**src/rtl/xbar_output_arbiter.sv**
```systemverilog
// Read-side scheduler for one crossbar output port: round-robin grant over N_IN
// FIFOs with bounded bursts, feeding a registered valid/ready output stage.
module xbar_output_arbiter #(
  parameter int N_IN      = 4,
  parameter int DATA_W    = 32,
  parameter int MAX_BURST = 4
) (
  input  logic                     clk_rx,
  input  logic                     nrst_rx,
  input  logic [N_IN-1:0]          fifo_empty,
  input  logic [N_IN*DATA_W-1:0]   fifo_rdata,
  output logic [N_IN-1:0]          fifo_pop,
  output logic                     out_valid,
  output logic [DATA_W-1:0]        out_data,
  input  logic                     out_ready,
  output logic [$clog2(N_IN)-1:0]  grant_id,
  output logic                     busy
);
  // Output handshake: a word transfers on any clock edge where out_valid and
  // out_ready are both high; out_valid/out_data hold steady until that happens.

  localparam int GW = $clog2(N_IN);
  localparam int BW = $clog2(MAX_BURST) + 1;
  localparam logic [GW:0]   N_IN_W    = (GW+1)'(N_IN);
  localparam logic [BW-1:0] LAST_BEAT = BW'(MAX_BURST - 1);

  typedef enum logic {IDLE = 1'b0, GRANT = 1'b1} state_t;

  state_t            state_q, state_d;
  logic [GW-1:0]     grant_id_q, grant_id_d;
  logic [GW-1:0]     last_grant_q, last_grant_d;
  logic [BW-1:0]     burst_cnt_q, burst_cnt_d;
  logic              out_valid_q, out_valid_d;
  logic [DATA_W-1:0] out_data_q, out_data_d;

  logic [DATA_W-1:0] rdata_arr [N_IN];
  logic [GW-1:0]     winner;
  logic              found;
  logic [GW:0]       cand_sum;
  logic              pop_fire;

  for (genvar gi = 0; gi < N_IN; gi++) begin : g_slice
    assign rdata_arr[gi] = fifo_rdata[gi*DATA_W +: DATA_W];
  end

  // First non-empty index after last_grant, wrapping modulo N_IN.
  always_comb begin
    winner   = '0;
    found    = 1'b0;
    cand_sum = '0;
    for (int i = 0; i < N_IN; i++) begin
      cand_sum = {1'b0, last_grant_q} + (GW+1)'(i + 1);
      if (cand_sum >= N_IN_W) cand_sum = cand_sum - N_IN_W;
      if (!found && !fifo_empty[cand_sum[GW-1:0]]) begin
        winner = cand_sum[GW-1:0];
        found  = 1'b1;
      end
    end
  end

  assign pop_fire = (state_q == GRANT) && !fifo_empty[grant_id_q] &&
                    (!out_valid_q || out_ready);

  always_comb begin
    fifo_pop = '0;
    if (pop_fire) fifo_pop[grant_id_q] = 1'b1;
  end

  always_comb begin
    state_d      = state_q;
    grant_id_d   = grant_id_q;
    last_grant_d = last_grant_q;
    burst_cnt_d  = burst_cnt_q;
    out_valid_d  = out_valid_q;
    out_data_d   = out_data_q;

    if (pop_fire) begin
      out_data_d  = rdata_arr[grant_id_q];
      out_valid_d = 1'b1;
    end else if (out_valid_q && out_ready) begin
      out_valid_d = 1'b0;
    end

    case (state_q)
      IDLE: begin
        if (found) begin
          grant_id_d  = winner;
          burst_cnt_d = '0;
          state_d     = GRANT;
        end
      end
      GRANT: begin
        // An empty granted FIFO is trusted as truly empty and gives up the port.
        if (fifo_empty[grant_id_q]) begin
          state_d      = IDLE;
          last_grant_d = grant_id_q;
        end else if (pop_fire) begin
          burst_cnt_d = burst_cnt_q + BW'(1);
          if (burst_cnt_q == LAST_BEAT) begin
            state_d      = IDLE;
            last_grant_d = grant_id_q;
          end
        end
      end
      default: state_d = IDLE;
    endcase
  end

  always_ff @(posedge clk_rx or negedge nrst_rx) begin
    if (!nrst_rx) begin
      state_q      <= IDLE;
      grant_id_q   <= '0;
      last_grant_q <= GW'(N_IN - 1);
      burst_cnt_q  <= '0;
      out_valid_q  <= 1'b0;
      out_data_q   <= '0;
    end else begin
      state_q      <= state_d;
      grant_id_q   <= grant_id_d;
      last_grant_q <= last_grant_d;
      burst_cnt_q  <= burst_cnt_d;
      out_valid_q  <= out_valid_d;
      out_data_q   <= out_data_d;
    end
  end

  assign out_valid = out_valid_q;
  assign out_data  = out_data_q;
  assign grant_id  = grant_id_q;
  assign busy      = (state_q == GRANT);

endmodule

```
**config.mk**
```make
export PLATFORM = asap7
export DESIGN_NAME = xbar_output_arbiter
export DESIGN_NICKNAME = d
export VERILOG_FILES = /design/src/rtl/xbar_output_arbiter.sv
export SDC_FILE = /design/constraint.sdc
export NUM_CORES = 1
export LEC_CHECK = 0
export BUFFER_PORTS_ARGS = -buffer_cell BUFx2_ASAP7_75t_R
export CAP_MARGIN = 40
export CORE_UTILIZATION = 30
export CORNER = BC
export DETAILED_ROUTE_END_ITERATION = 8
export PLACE_DENSITY = 0.67
export SKIP_CTS_REPAIR_TIMING = 1
export SYNTH_ARGS = -nofsm -noshare
export SYNTH_HDL_FRONTEND = slang
export SYNTH_SLANG_ARGS = --single-unit
```
**constraint.sdc**
```tcl
# times in ps, capacitances in fF
create_clock -name clk_rx -period 390 [get_ports clk_rx]
set_clock_uncertainty 15 [all_clocks]
set_input_delay 19.5 -clock clk_rx [delete_from_list [all_inputs] [get_ports clk_rx]]
set_output_delay 19.5 -clock clk_rx [all_outputs]
set_load 3 [all_outputs]
```
Word level (Yosys, flattened, before mapping)
Index checks and enable logic that the tools add are counted.
{ "word_totals": {"regBits": 41, "output_inout_bits": 40, "wordCells": 95, "input_bits": 135} }
{ "op_classes": {"n_lt_le_gt_ge": 11, "reduce_logical": 21, "eq_ne": 4, "n_bitwise": 2, "muxes": 42, "n_addsub": 9} }
{ "op_table": {"columns": ["operator", "n"], "rows": [
  ["$bmux 32 s2", 1],
  ["$mux 32", 2],
  ["$mux 2", 11],
  ["$mux 1", 16],
  ["$ge 3x3->1 const B", 5],
  ["$lt 2x3->1 const B", 5],
  ["$bmux 1 s2", 5],
  ["$mux 3", 3],
  ["$sub 2x1->2 const B", 4],
  ["$logic_and 1x1->1", 7],
  ["$logic_not 1->1", 7],
  ["$add 2x2->3 const B", 2],
  ["$pmux 3 s2", 1],
  ["$reduce_and 3->1", 2],
  ["$reduce_bool 2->1", 3],
  ["$mux 4", 1],
  ["$ne 2x2->1 const B", 2],
  ["$add 2x1->3 const B", 1],
  ["$add 2x3->3 const B", 1],
  ["$add 3x1->3 const B", 1],
  ["$eq 3x2->1 const B", 1],
  ["$not 2->3", 1],
  ["$demux 1 s2", 1],
  ["$ge 2x1->1 const B", 1],
  ["5 further kinds", 5]
]} }

Logic depth before layout (Yosys ltp)
Gate-level depths: netlist of the first run.
{ "depth": {"word_depth": 16, "depth_mapped": 8, "ltp_nobuf": 5} }

Worst setup path before layout of the first run
OpenSTA, ideal clock, no wires.
{ "synth_timing": {"path_kind": "reg2reg", "startpoint": "register grant_id_q[1] (netlist: grant_id[1])", "endpoint": "register out_data_q[13] (netlist: out_data[13])", "required_ps": 359.7, "setup_ps": 15.3, "n_path_buf": 3, "path_stages_with_launch": 9, "t_arrival_ps": 171.4, "period_less_slack_ps": 201.7, "path_slack_ps": 188.3, "cell_sequence": "DFFASRHQNx1 -> BUFx6f -> NAND2x1 -> OA21x2 -> AOI22x1 -> BUFx6f -> BUFx6f -> OR4x1 -> OAI21x1"} }
{ "synth_between": {"elab_chain_len": 5, "elab_cells_between_ends": 9, "cone_classes": "5 x mux; 1 x bitwise; 3 x reduce/logical"} }
{ "synth_lines": {"columns": ["element", "line", "rtl"], "rows": [
  ["from (decl)", "30", "logic [GW-1:0] grant_id_q, grant_id_d;"],
  ["from (signal assigned)", "119", "grant_id_q <= grant_id_d;"],
  ["$bmux 1 s2", "61", "assign pop_fire = (state_q == GRANT) && !fifo_empty[grant_id_q] &&"],
  ["$mux 1 (not written as such)", "61", null],
  ["$logic_not 1->1", "61", null],
  ["$logic_and 1x1->1 (2 in a row)", "61", null],
  ["to (signal assigned)", "123", "out_data_q <= out_data_d;"],
  ["to (decl)", "34", "logic [DATA_W-1:0] out_data_q, out_data_d;"]
]} }
Parallel ways exist; a longest one is shown, timed or not. The select of a mux whose other input is x is not followed.
A chain may end at the register's enable or synchronous reset.

Final worst setup path of the first run
{ "layout_timing": {"startpoint": "register grant_id_q[0] (netlist: grant_id[0])", "endpoint": "output fifo_pop[0]"} }
{ "layout_between": {"elab_chain_len": 6, "elab_cells_between_ends": 11, "cone_classes": "2 x order compare; 5 x mux; 4 x reduce/logical"} }
{ "layout_lines": {"columns": ["element", "line", "rtl"], "rows": [
  ["branches (longest 5 deep; another with $lt 2x3->1)", null, null],
  ["$mux 4 *", "66", "if (pop_fire) fifo_pop[grant_id_q] = 1'b1;"],
  ["to (decl)", "12", "output logic [N_IN-1:0] fifo_pop,"]
]} }
Mark *: on every way between the ends. The select of a mux whose other input is x is not followed.

==> key figures, run 1 <==
Synth
  – Post-synthesis sequential area ratio: a little under a third
  – Syn_area_per_cell: around 0.11 µm²
  – Adder-cell area share of the yosys netlist: 0%
  – Synth area leaders: DFFASRHQNx1 (32%), OA211x2 (16%), NAND2x1 (13%)
  – Gate Count Post-Synth: 431
  – Yosys cell types: 21
  – Largest family of logic cells by synthesized area: compound AO/OA/AOI/OAI gates
  – Post-synthesis xor/xnor area fraction: 0%
  – Simple-gate area share of the yosys netlist: a little under a quarter
  – Number of synthesis warnings: 1
  – Synthesized area: between 40 and 50 µm²
  – FF+latch count, synth: 41
  – Yosys top cell area share: between 30% and 40%
  – Compound-Gate Fraction of Synth Area: a little under 30%
  – Largest area contributor in the netlist: DFFASRHQNx1

Routing
  – Routed len/inst: around 1.6 µm
  – Final ANT Viol Nets: 0
  – DR DRC count: 0
  – TritonRoute pass-1 iters: 4
  – Total number of vias: approximately 4,900
  – Iter 0 DRT Violations: 116
  – Final wirelength: around 1.3 mm
  – Vias per inst: 6.040

Critical path
  – Worst Path Max Fanout: 20
  – Cell mode on critical path: NOR2x1
  – R2R Setup Slk: roughly 100 ps
  – Slowest CP cell: DFFASRHQNx1
  – Crit Path Class: reg2out
  – Data arrival, critical path: between 200 and 300 ps
  – R2r worst-path depth: 6
  – WP data required: between 300 and 400 ps
  – Worst reg2reg startpoint: grant_id[0]
  – Worst reg2reg path endpoint: out_data[23]
  – CP cell instances: INVx1 > NOR2x1 > AOI22x1 > NOR2x1 > AND3x1 > BUFx2
  – Origin of the worst setup path: grant_id[0]
  – CP startpoint kind: flip-flop
  – Crit path capture type: output port
  – CP peak stage delay: 73 ps

Power and ir drop
  – VDD IR max: between 0.006 and 0.007 V
  – PwrDens: ~22,000 nW/µm²
  – Leak: 37.81 nW
  – Power, Total: about 0.0016 W

Floorplanning
  – IO Count: ~180
  – Die height: around 15 µm
  – Initial Util: between 30% and 40%
  – Core ar.: around 160 µm²
  – Row count: 46
  – Width of the chip: about 15 µm
  – Die footprint: roughly 220 µm²

Timing
  – Max-slew headroom: 55.08%
  – Fmax achieved: 3.205 GHz
  – RSZ-0062 raised after global routing: no
  – Final Hold Fails: 6
  – Tmin final: between 300 and 400 ps
  – Actual slew at the worst max-slew pin: between 100 and 150 ps
  – Hold Slack: -3.032 ps
  – Slew Limit Fails: 0
  – Period utilization: between 80% and 90%
  – Final setup fails: 0
  – Total negative slack: 0 ps
  – Setup WS post-layout: between 70 and 80 ps

GRT
  – First-pass GRT wire length: 1.956 mm
  – Number of global-route vias before repair: 4,415
  – Grt ovf: 0
  – Tot GR Track Use: under 10%
  – Largest net degree at the start of global routing: slightly above 70

Placement
  – HPWL Detailed: ~1000 µm
  – Pre-CTS setup slack: 106.6 ps
  – Port bufs: roughly 170
  – Gpl congestion: a little under 0.6

Worst hold path
  – Worst hold path class: in2async

Finish
  – Share of layout cells above drive strength 1: around half
  – ANT cells: 0
  – Fillers: 805
  – Core Util, Final: between 40% and 50%
  – Layout area overhead: 47.61%
  – Nets: approximately 860

CTS
  – Num CTS Buffers: 5
  – Clk buf depth: 2
  – Root Driver: BUFx4
  – CTS sink cnt: 41
  – Clk Latency, worst-skew pair: between 40 and 50 ps
  – H-tree level count: 2
  – Worst-path clk slew: roughly 19 ps
  – CTS tree: built

Outcome
  – Status: complete, but fails checks
  – Failing checks: negative hold slack

Run
  – Max cap viols: 0
## power breakdown
part / internal (W) / leakage [nW] / switching (W)
combinational: 0.000536 / 32.2 / 0.000542
sequential: 0.000279 / 4.72 / 0.0000763
clock: 0.0000668 / 0.902 / 0.0000550
## worst max-delay path, delay by kind of cell (launching register included)
kind                   cells  cell delay, ps
and+or+nand+nor            3             105
DFF                        1              73
buffers and inverters      2              39
AOI/OAI and AO/OA          1              15
## sequential cells by signal, summed over array words and instances, names as in the netlist
| register | cells |
|---|---|
| busy | 1 |
| last_grant_q | 2 |
| out_data | 32 |
| burst_cnt_q | 3 |
| grant_id | 2 |
| out_valid | 1 |
## stage by stage
step | hold WS [ps] | instance area, µm² | instances
3_5_place_dp | 22.99 | 63.55 | 710
4_1_cts | -14.26 | 64.62 | 718
2_1_floorplan | -21.29 | 50.53 | 471
5_1_grt | 0.08595 | 72.01 | 816
3_3_place_gp | 22.89 | 63.55 | 710
6_report | -3.032 | 72.01 | 816
## routing by layer
metal / vias up / GRT usage (%) / routed length, µm
M7: - / 0 / 0
M6: 0 / 0 / 0
M5: 0 / 2.780 / 97
M4: 99 / 2.631 / 136
M1: 1966 / - / -
M3: 317 / 13.58 / 601
M2: 2547 / 14.89 / 470
## cells in the mapped netlist
cell type      n
OA211x2       67
OR4x1         32
AOI22x1        1
BUFx3          2
OA21x2         6
AO221x1        1
AO32x1         2
NAND2x1       70
INVx1        108
BUFx2         25
TIEHIx1        1
OR2x2          3
DFFASRHQNx1   41
AND3x1         5
AND2x2         4
AO21x1         7
OA222x2        1
OR3x1          6
NOR2x1         5
BUFx6f         7
OAI21x1       37
## final cells by class
class                   count  area [µm²]  area share [%]
repair buffers            279       20.75           28.81
tie cells                  41       1.793           2.490
multi-input cells         247       25.46           35.35
flip-flops and latches     41       15.54           21.58
inverters                 108       4.724           6.560
clock buffers               7      0.9769           1.357
clock inverters             1     0.08748          0.1215
well taps                  92       2.683           3.725
## cells in the final DEF (no fill, tap or decap)
| cell | n |
|---|---|
| AND2x2 | 4 |
| AND3x1 | 5 |
| AO21x1 | 7 |
| AO221x1 | 1 |
| AO32x1 | 2 |
| AOI22x1 | 1 |
| BUFx12 | 2 |
| BUFx16f | 1 |
| BUFx2 | 271 |
| BUFx3 | 6 |
| BUFx4 | 5 |
| BUFx6f | 1 |
| DFFASRHQNx1 | 41 |
| INVx1 | 108 |
| INVx4 | 1 |
| NAND2x1 | 70 |
| NOR2x1 | 5 |
| OA211x2 | 67 |
| OA21x2 | 6 |
| OA222x2 | 1 |
| OAI21x1 | 37 |
| OR2x2 | 3 |
| OR3x1 | 6 |
| OR4x1 | 32 |
| TIEHIx1 | 41 |
## worst max-delay path by stage
| stage | endpoint | slack [ps] |
|---|---|---|
| floorplan | out_data[13] | 188 |
| global placement | out_data[24] | 112 |
| detailed placement | out_data[25] | 107 |
| CTS | fifo_pop[3] | 76 |
| global route | fifo_pop[0] | 64 |
| finish | fifo_pop[0] | 78 |
## logic make-up (layout without fill, tap and decap cells)
| logic type | Yosys count | count (layout) |
|---|---|---|
| and+or+nand+nor | 125 | 125 |
| DFF | 41 | 41 |
| AOI/OAI and AO/OA | 122 | 122 |
| other | 1 | 41 |
| buffers and inverters | 142 | 395 |
No activity file was read; power rests on OpenSTA's default activity.
==> run 2: changes to the inputs <==
--- a/config.mk
+++ b/config.mk
@@ -10,7 +10,7 @@
 export CORE_UTILIZATION = 30
 export CORNER = BC
 export DETAILED_ROUTE_END_ITERATION = 8
-export PLACE_DENSITY = 0.67
+export PLACE_DENSITY = 0.69
 export SKIP_CTS_REPAIR_TIMING = 1
 export SYNTH_ARGS = -nofsm -noshare
 export SYNTH_HDL_FRONTEND = slang
==> constraint.sdc (replaced) <==
# times in ps, capacitances in fF
create_clock -name clk_rx -period 250 [get_ports clk_rx]
set_clock_uncertainty 15 [all_clocks]
set_input_delay 12.5 -clock clk_rx [delete_from_list [all_inputs] [get_ports clk_rx]]
set_output_delay 12.5 -clock clk_rx [all_outputs]
set_load 3 [all_outputs]
==> run 2 against run 1 <==
The flow still finishes with violations (negative hold slack); highest routed layer unchanged; sequential cell count did not move; critical endpoint is now out_data[27]; first-iteration DRC count decreased by 25%; non-clock buffer count rose by 29; global-route usage is 0.060 points higher.
==> key figures, run 2 (synthesis gave the netlist of run 1 again) <==
Timing
  – Period utilization: between 90% and 100%
  – Fmax achieved: between 4 and 5 GHz
  – Max-slew headroom: between 60% and 70%
  – Setup WS post-layout: between 0.09 and 0.1 ps
  – Final Hold Fails: 1
  – Slew Limit Fails: 0
  – Final setup fails: 0
  – Tmin final: roughly 250 ps
  – Hold Slack: -0.05064 ps
  – Actual slew at the worst max-slew pin: 114.7 ps

CTS
  – Clk buf depth: 2
  – H-tree level count: 2
  – Worst-path clk slew: ~19 ps
  – CTS sink cnt: 41
  – CTS tree: built
  – Num CTS Buffers: 5
  – Root Driver: BUFx4
  – Clk Latency, worst-skew pair: about 44 ps

Critical path
  – CP startpoint kind: flip-flop
  – CP peak stage delay: 56 ps
  – Data arrival, critical path: between 200 and 300 ps
  – R2r worst-path depth: 8
  – Worst reg2reg path endpoint: out_data[27]
  – Crit Path Class: reg2reg
  – Worst Path Max Fanout: 37
  – R2R Setup Slk: 0.09 ps
  – Crit path capture type: flip-flop
  – CP cell instances: BUFx3 > NAND2x1 > OA211x2 > BUFx2 > OR4x1 > BUFx2 > OAI21x1 > BUFx2
  – Worst reg2reg startpoint: grant_id[1]
  – WP data required: 266 ps
  – Slowest CP cell: DFFASRHQNx1
  – Cell mode on critical path: BUFx2

Finish
  – ANT cells: 0
  – Nets: around 890
  – Register area: 15.54 µm²
  – Commonest non-fill, non-tap cell in the layout: BUFx2
  – Most frequent cells in the layout: BUFx2 (290), INVx1 (107), NAND2x1 (70)
  – Share of layout cells above drive strength 1: roughly 53%
  – Multi-input gate area: between 20 and 30 µm²
  – Final instance area: roughly 74 µm²
  – Max reg flops: 32
  – Fillers: 840
  – Layout area overhead: 51.43%

GRT
  – Number of global-route vias before repair: roughly 4,400
  – First-pass GRT wire length: 1.972 mm
  – Tot GR Track Use: under 10%
  – Largest net degree at the start of global routing: 42
  – Grt ovf: 0

Power and ir drop
  – Leak: approximately 39 nW
  – VDD IR max: 0.006727 V
  – PwrDens: around 33,000 nW/µm²
  – Power, Total: around 0.0025 W

Floorplanning
  – Die footprint: 217.6 µm²
  – Core ar.: ~160 µm²
  – Width of the chip: around 15 µm
  – Initial Util: 30.95%
  – IO Count: about 180
  – Die height: between 10 and 15 µm
  – Row count: 46

Placement
  – Gpl congestion: around 0.56
  – HPWL Detailed: around 1.0 mm
  – Port bufs: between 150 and 200
  – Pre-CTS setup slack: around 33 ps
  – Placed Area: 64.43 µm²

Routing
  – DR DRC count: 0
  – Routed len/inst: roughly 1.6 µm
  – Total number of vias: 4,987
  – TritonRoute pass-1 iters: 2
  – Vias per inst: 5.902
  – Final wirelength: between 1 and 1.5 mm
  – Final ANT Viol Nets: 0
  – Iter 0 DRT Violations: 87

Outcome
  – Status: complete, but fails checks
  – Failing checks: negative hold slack

Run
  – Max cap viols: 0

Worst hold path
  – Worst hold path class: in2async
-- run 2: worst max path at each step --
| stage | start | endpoint | slack (ps) | cells after the start |
|---|---|---|---|---|
| after floorplan | grant_id[1] | out_data[13] | 48 | 8 |
| after global placement | grant_id[1] | out_data[7] | 38 | 6 |
| after detailed placement | grant_id[1] | out_data[3] | 33 | 6 |
| after CTS | grant_id[1] | fifo_pop[0] | 5 | 6 |
| after global routing | grant_id[1] | out_data[27] | -0.7 | 8 |
| final | grant_id[1] | out_data[27] | 0.09 | 8 |
-- run 2: where the power goes --
group | total (W) | leakage [nW] | internal, W | switching [W]
Combinational | 0.00175 | 33.5 | 0.000882 | 0.000871
Sequential | 0.000547 | 4.72 | 0.000435 | 0.000112
Clock | 0.000164 | 0.707 | 0.0000791 | 0.0000850
Total | 0.00246 | 38.9 | 0.00140 | 0.00107
-- run 2: metrics by stage --
| step | util, % | instances | setup TNS (ps) |
|---|---|---|---|
| 2_1_floorplan | - | 471 | 0 |
| 3_3_place_gp | 40.88 | 720 | 0 |
| 3_5_place_dp | 40.88 | 720 | 0 |
| 4_1_cts | 41.44 | 728 | 0 |
| 5_1_grt | 46.87 | 845 | -0.6612 |
| 6_report | 46.87 | 845 | 0 |
-- run 2: cell type report --
class | instances | area share, %
tie | 41 | 2.427
sequential | 41 | 21.04
tap | 92 | 3.631
inverter | 108 | 6.414
clock buffer | 6 | 1.007
multi-input combinational | 247 | 34.46
clock inverter | 2 | 0.1974
timing repair buffer | 308 | 30.83
-- run 2: critical path, delay by kind of cell (launching register included) --
family,cells,cell delay (ps)
AOI/OAI and AO/OA,2,32
and+or+nand+nor,2,34
buffers and inverters,4,81
DFF,1,56
-- run 2: metal layers --
layer,wire length (µm),vias to the layer above,track usage (%)
M4,178,96,3.354
M3,619,333,13.41
M6,0,0,0
M2,458,2534,14.70
M5,99,0,2.819
M1,-,2024,-
M7,0,-,0
==> run 3: changes to the inputs <==
--- a/config.mk
+++ b/config.mk
@@ -10,7 +10,8 @@
 export CORE_UTILIZATION = 30
 export CORNER = BC
 export DETAILED_ROUTE_END_ITERATION = 8
-export PLACE_DENSITY = 0.69
+export PLACE_DENSITY_LB_ADDON = 0.25
+export SETUP_SLACK_MARGIN = 2.0
 export SKIP_CTS_REPAIR_TIMING = 1
 export SYNTH_ARGS = -nofsm -noshare
 export SYNTH_HDL_FRONTEND = slang
==> run 3 against run 2 <==
The run now ends clean; sequential power hardly changed; cell area is 2.1% higher; first-iteration DRC count is 41% higher; sequential share of layout area is 0.43 points lower; clock power is 4% lower; total power is 4.2% lower; via count is 3.7% higher; global-route usage is 0.42 points higher.
==> key figures, run 3 (synthesis gave the netlist of run 1 again) <==
Finish
  – Share of layout cells above drive strength 1: a little over half
  – Layout area overhead: 54.60%
  – Finished Layout Cells: slightly below 900
  – Commonest non-fill, non-tap cell in the layout: BUFx2
  – Nets: 907
  – Final instance area: roughly 75 µm²
  – ANT cells: 0
  – Max reg flops: 32
  – Most frequent cells in the layout: BUFx2 (312), INVx1 (108), NAND2x1 (70)

Routing
  – Iter 0 DRT Violations: 123
  – Final wirelength: between 1 and 1.5 mm
  – Routed len/inst: around 1.7 µm
  – Total number of vias: between 5,000 and 6,000
  – M3 Wirelength: between 600 and 700 µm
  – Final ANT Viol Nets: 0
  – M4 routed WL: between 150 and 200 µm
  – DR DRC count: 0
  – WL M2: just over 500 µm
  – Vias per inst: 5.982
  – TritonRoute pass-1 iters: 4

Timing
  – Fmax achieved: between 4 and 5 GHz
  – Period utilization: between 90% and 100%
  – Final setup fails: 0
  – Actual slew at the worst max-slew pin: roughly 96 ps
  – Final Hold Fails: 0
  – Total negative slack: 0 ps
  – RSZ-0062 raised after global routing: no
  – Max-slew headroom: between 60% and 70%
  – Slew Limit Fails: 0
  – Tmin final: around 240 ps

Floorplanning
  – Initial Util: between 30% and 40%
  – Die footprint: between 200 and 250 µm²
  – Core ar.: between 150 and 200 µm²
  – Row count: 46
  – Die height: 14.75 µm
  – Width of the chip: ~15 µm
  – IO Count: approximately 180

Worst hold path
  – Worst hold path class: in2reg

Critical path
  – Delay-heaviest family, CP: buffers and inverters
  – Crit path buf inv count: 3
  – WP data required: ~260 ps
  – Crit path capture type: flip-flop
  – Data arrival, critical path: 258 ps
  – CP startpoint kind: flip-flop
  – CP cell instances: BUFx6f > BUFx3 > NAND2x1 > OA211x2 > BUFx2 > OR4x1 > OAI21x1
  – Slowest CP cell: DFFASRHQNx1
  – Crit Path Class: reg2reg
  – Worst Path Max Fanout: 54
  – CP peak stage delay: approximately 57 ps

GRT
  – Number of global-route vias before repair: around 4,600
  – Grt ovf: 0
  – Largest net degree at the start of global routing: between 40 and 50
  – Tot GR Track Use: under 10%
  – First-pass GRT wire length: ~2.1 mm

Power and ir drop
  – Combinational power share: between 70% and 80%
  – Flop pwr share: a little under a quarter
  – VDD IR max: about 0.0066 V
  – Sw Ratio: 44.52%
  – Leak: approximately 39 nW
  – PwrDens: 31,300 nW/µm²
  – Psw: around 0.0011 W
  – Clk pwr share: under 10%
  – P_int: 0.001310 W

CTS
  – H-tree level count: 2
  – CTS sink cnt: 41
  – Num CTS Buffers: 5
  – Clk Latency, worst-skew pair: approximately 43 ps
  – Clk buf depth: 2
  – Worst-path clk slew: 18 ps
  – CTS tree: built
  – Root Driver: BUFx4

Placement
  – Port bufs: approximately 170
  – Placed insts: just over 700
  – HPWL Detailed: between 1 and 1.5 mm
  – Gpl congestion: between 0.5 and 0.6
  – Placed Area: roughly 64 µm²

Outcome
  – Status: complete, no violations

Run
  – Max cap viols: 0
[run 3: final cells by class]
class	count	area, µm²
well taps	92	2.683
tie cells	41	1.793
inverters	108	4.724
multi-input cells	247	25.52
fillers	844	82.19
clock inverters	1	0.07290
flip-flops and latches	41	15.54
clock buffers	7	0.7582
repair buffers	328	24.33
[run 3: power by group through the flow]
stage | Sequential (W) | Clock [W] | Combinational (W)
floorplan | 0.000538 | 0 | 0.00129
global placement | 0.000554 | 0 | 0.00150
detailed placement | 0.000556 | 0 | 0.00152
CTS | 0.000549 | 0.000161 | 0.00152
global route | 0.000558 | 0.000169 | 0.00173
finish | 0.000549 | 0.000157 | 0.00165
[run 3: path summary, 6_finish.rpt]
path | startpoint | to | slack (ps) | cells after the start
hold reg to reg | out_data[16] | out_data[16] | 23 | 1
max in group asynchronous | nrst_rx | out_data[19] | 185 | 5
hold / removal | fifo_rdata[63] | out_data[31] | 2 | 6
setup reg to reg | grant_id[1] | out_data[31] | 7 | 7
setup / recovery | grant_id[1] | out_data[31] | 7 | 7
min in group asynchronous | nrst_rx | out_data[1] | 7 | 5
[run 3: per-stage QoR]
stage | total power (W) | hold slack (ps) | utilization [%] | worst slack (ps)
after floorplan | 0.001826 | -28.29 | - | 48.30
after global placement | 0.002057 | 22.81 | 40.84 | 30.97
after detailed placement | 0.002073 | 23.12 | 40.84 | 29.30
after CTS | 0.002230 | -19.08 | 41.37 | -3.078
after global routing | 0.002461 | 0.4420 | 47.85 | 1.414
final | 0.002360 | 1.826 | 47.85 | 6.713
[run 3: worst min-delay path, cell delays in order]
cell and delay [ps]:
BUFx2 11, NAND2x1 5, OA211x2 16, BUFx2 12, OR4x1 12, OAI21x1 5
[run 3: routing by layer]
layer  global-route usage, %  up-vias  share of wire (%)
M5                     3.320        0                6.5
M4                     3.446      104                 11
M7                         0        -                  0
M3                     14.37      334                 47
M2                     15.17     2672                 35
M6                         0        0                  0
M1                         -     2064                  -
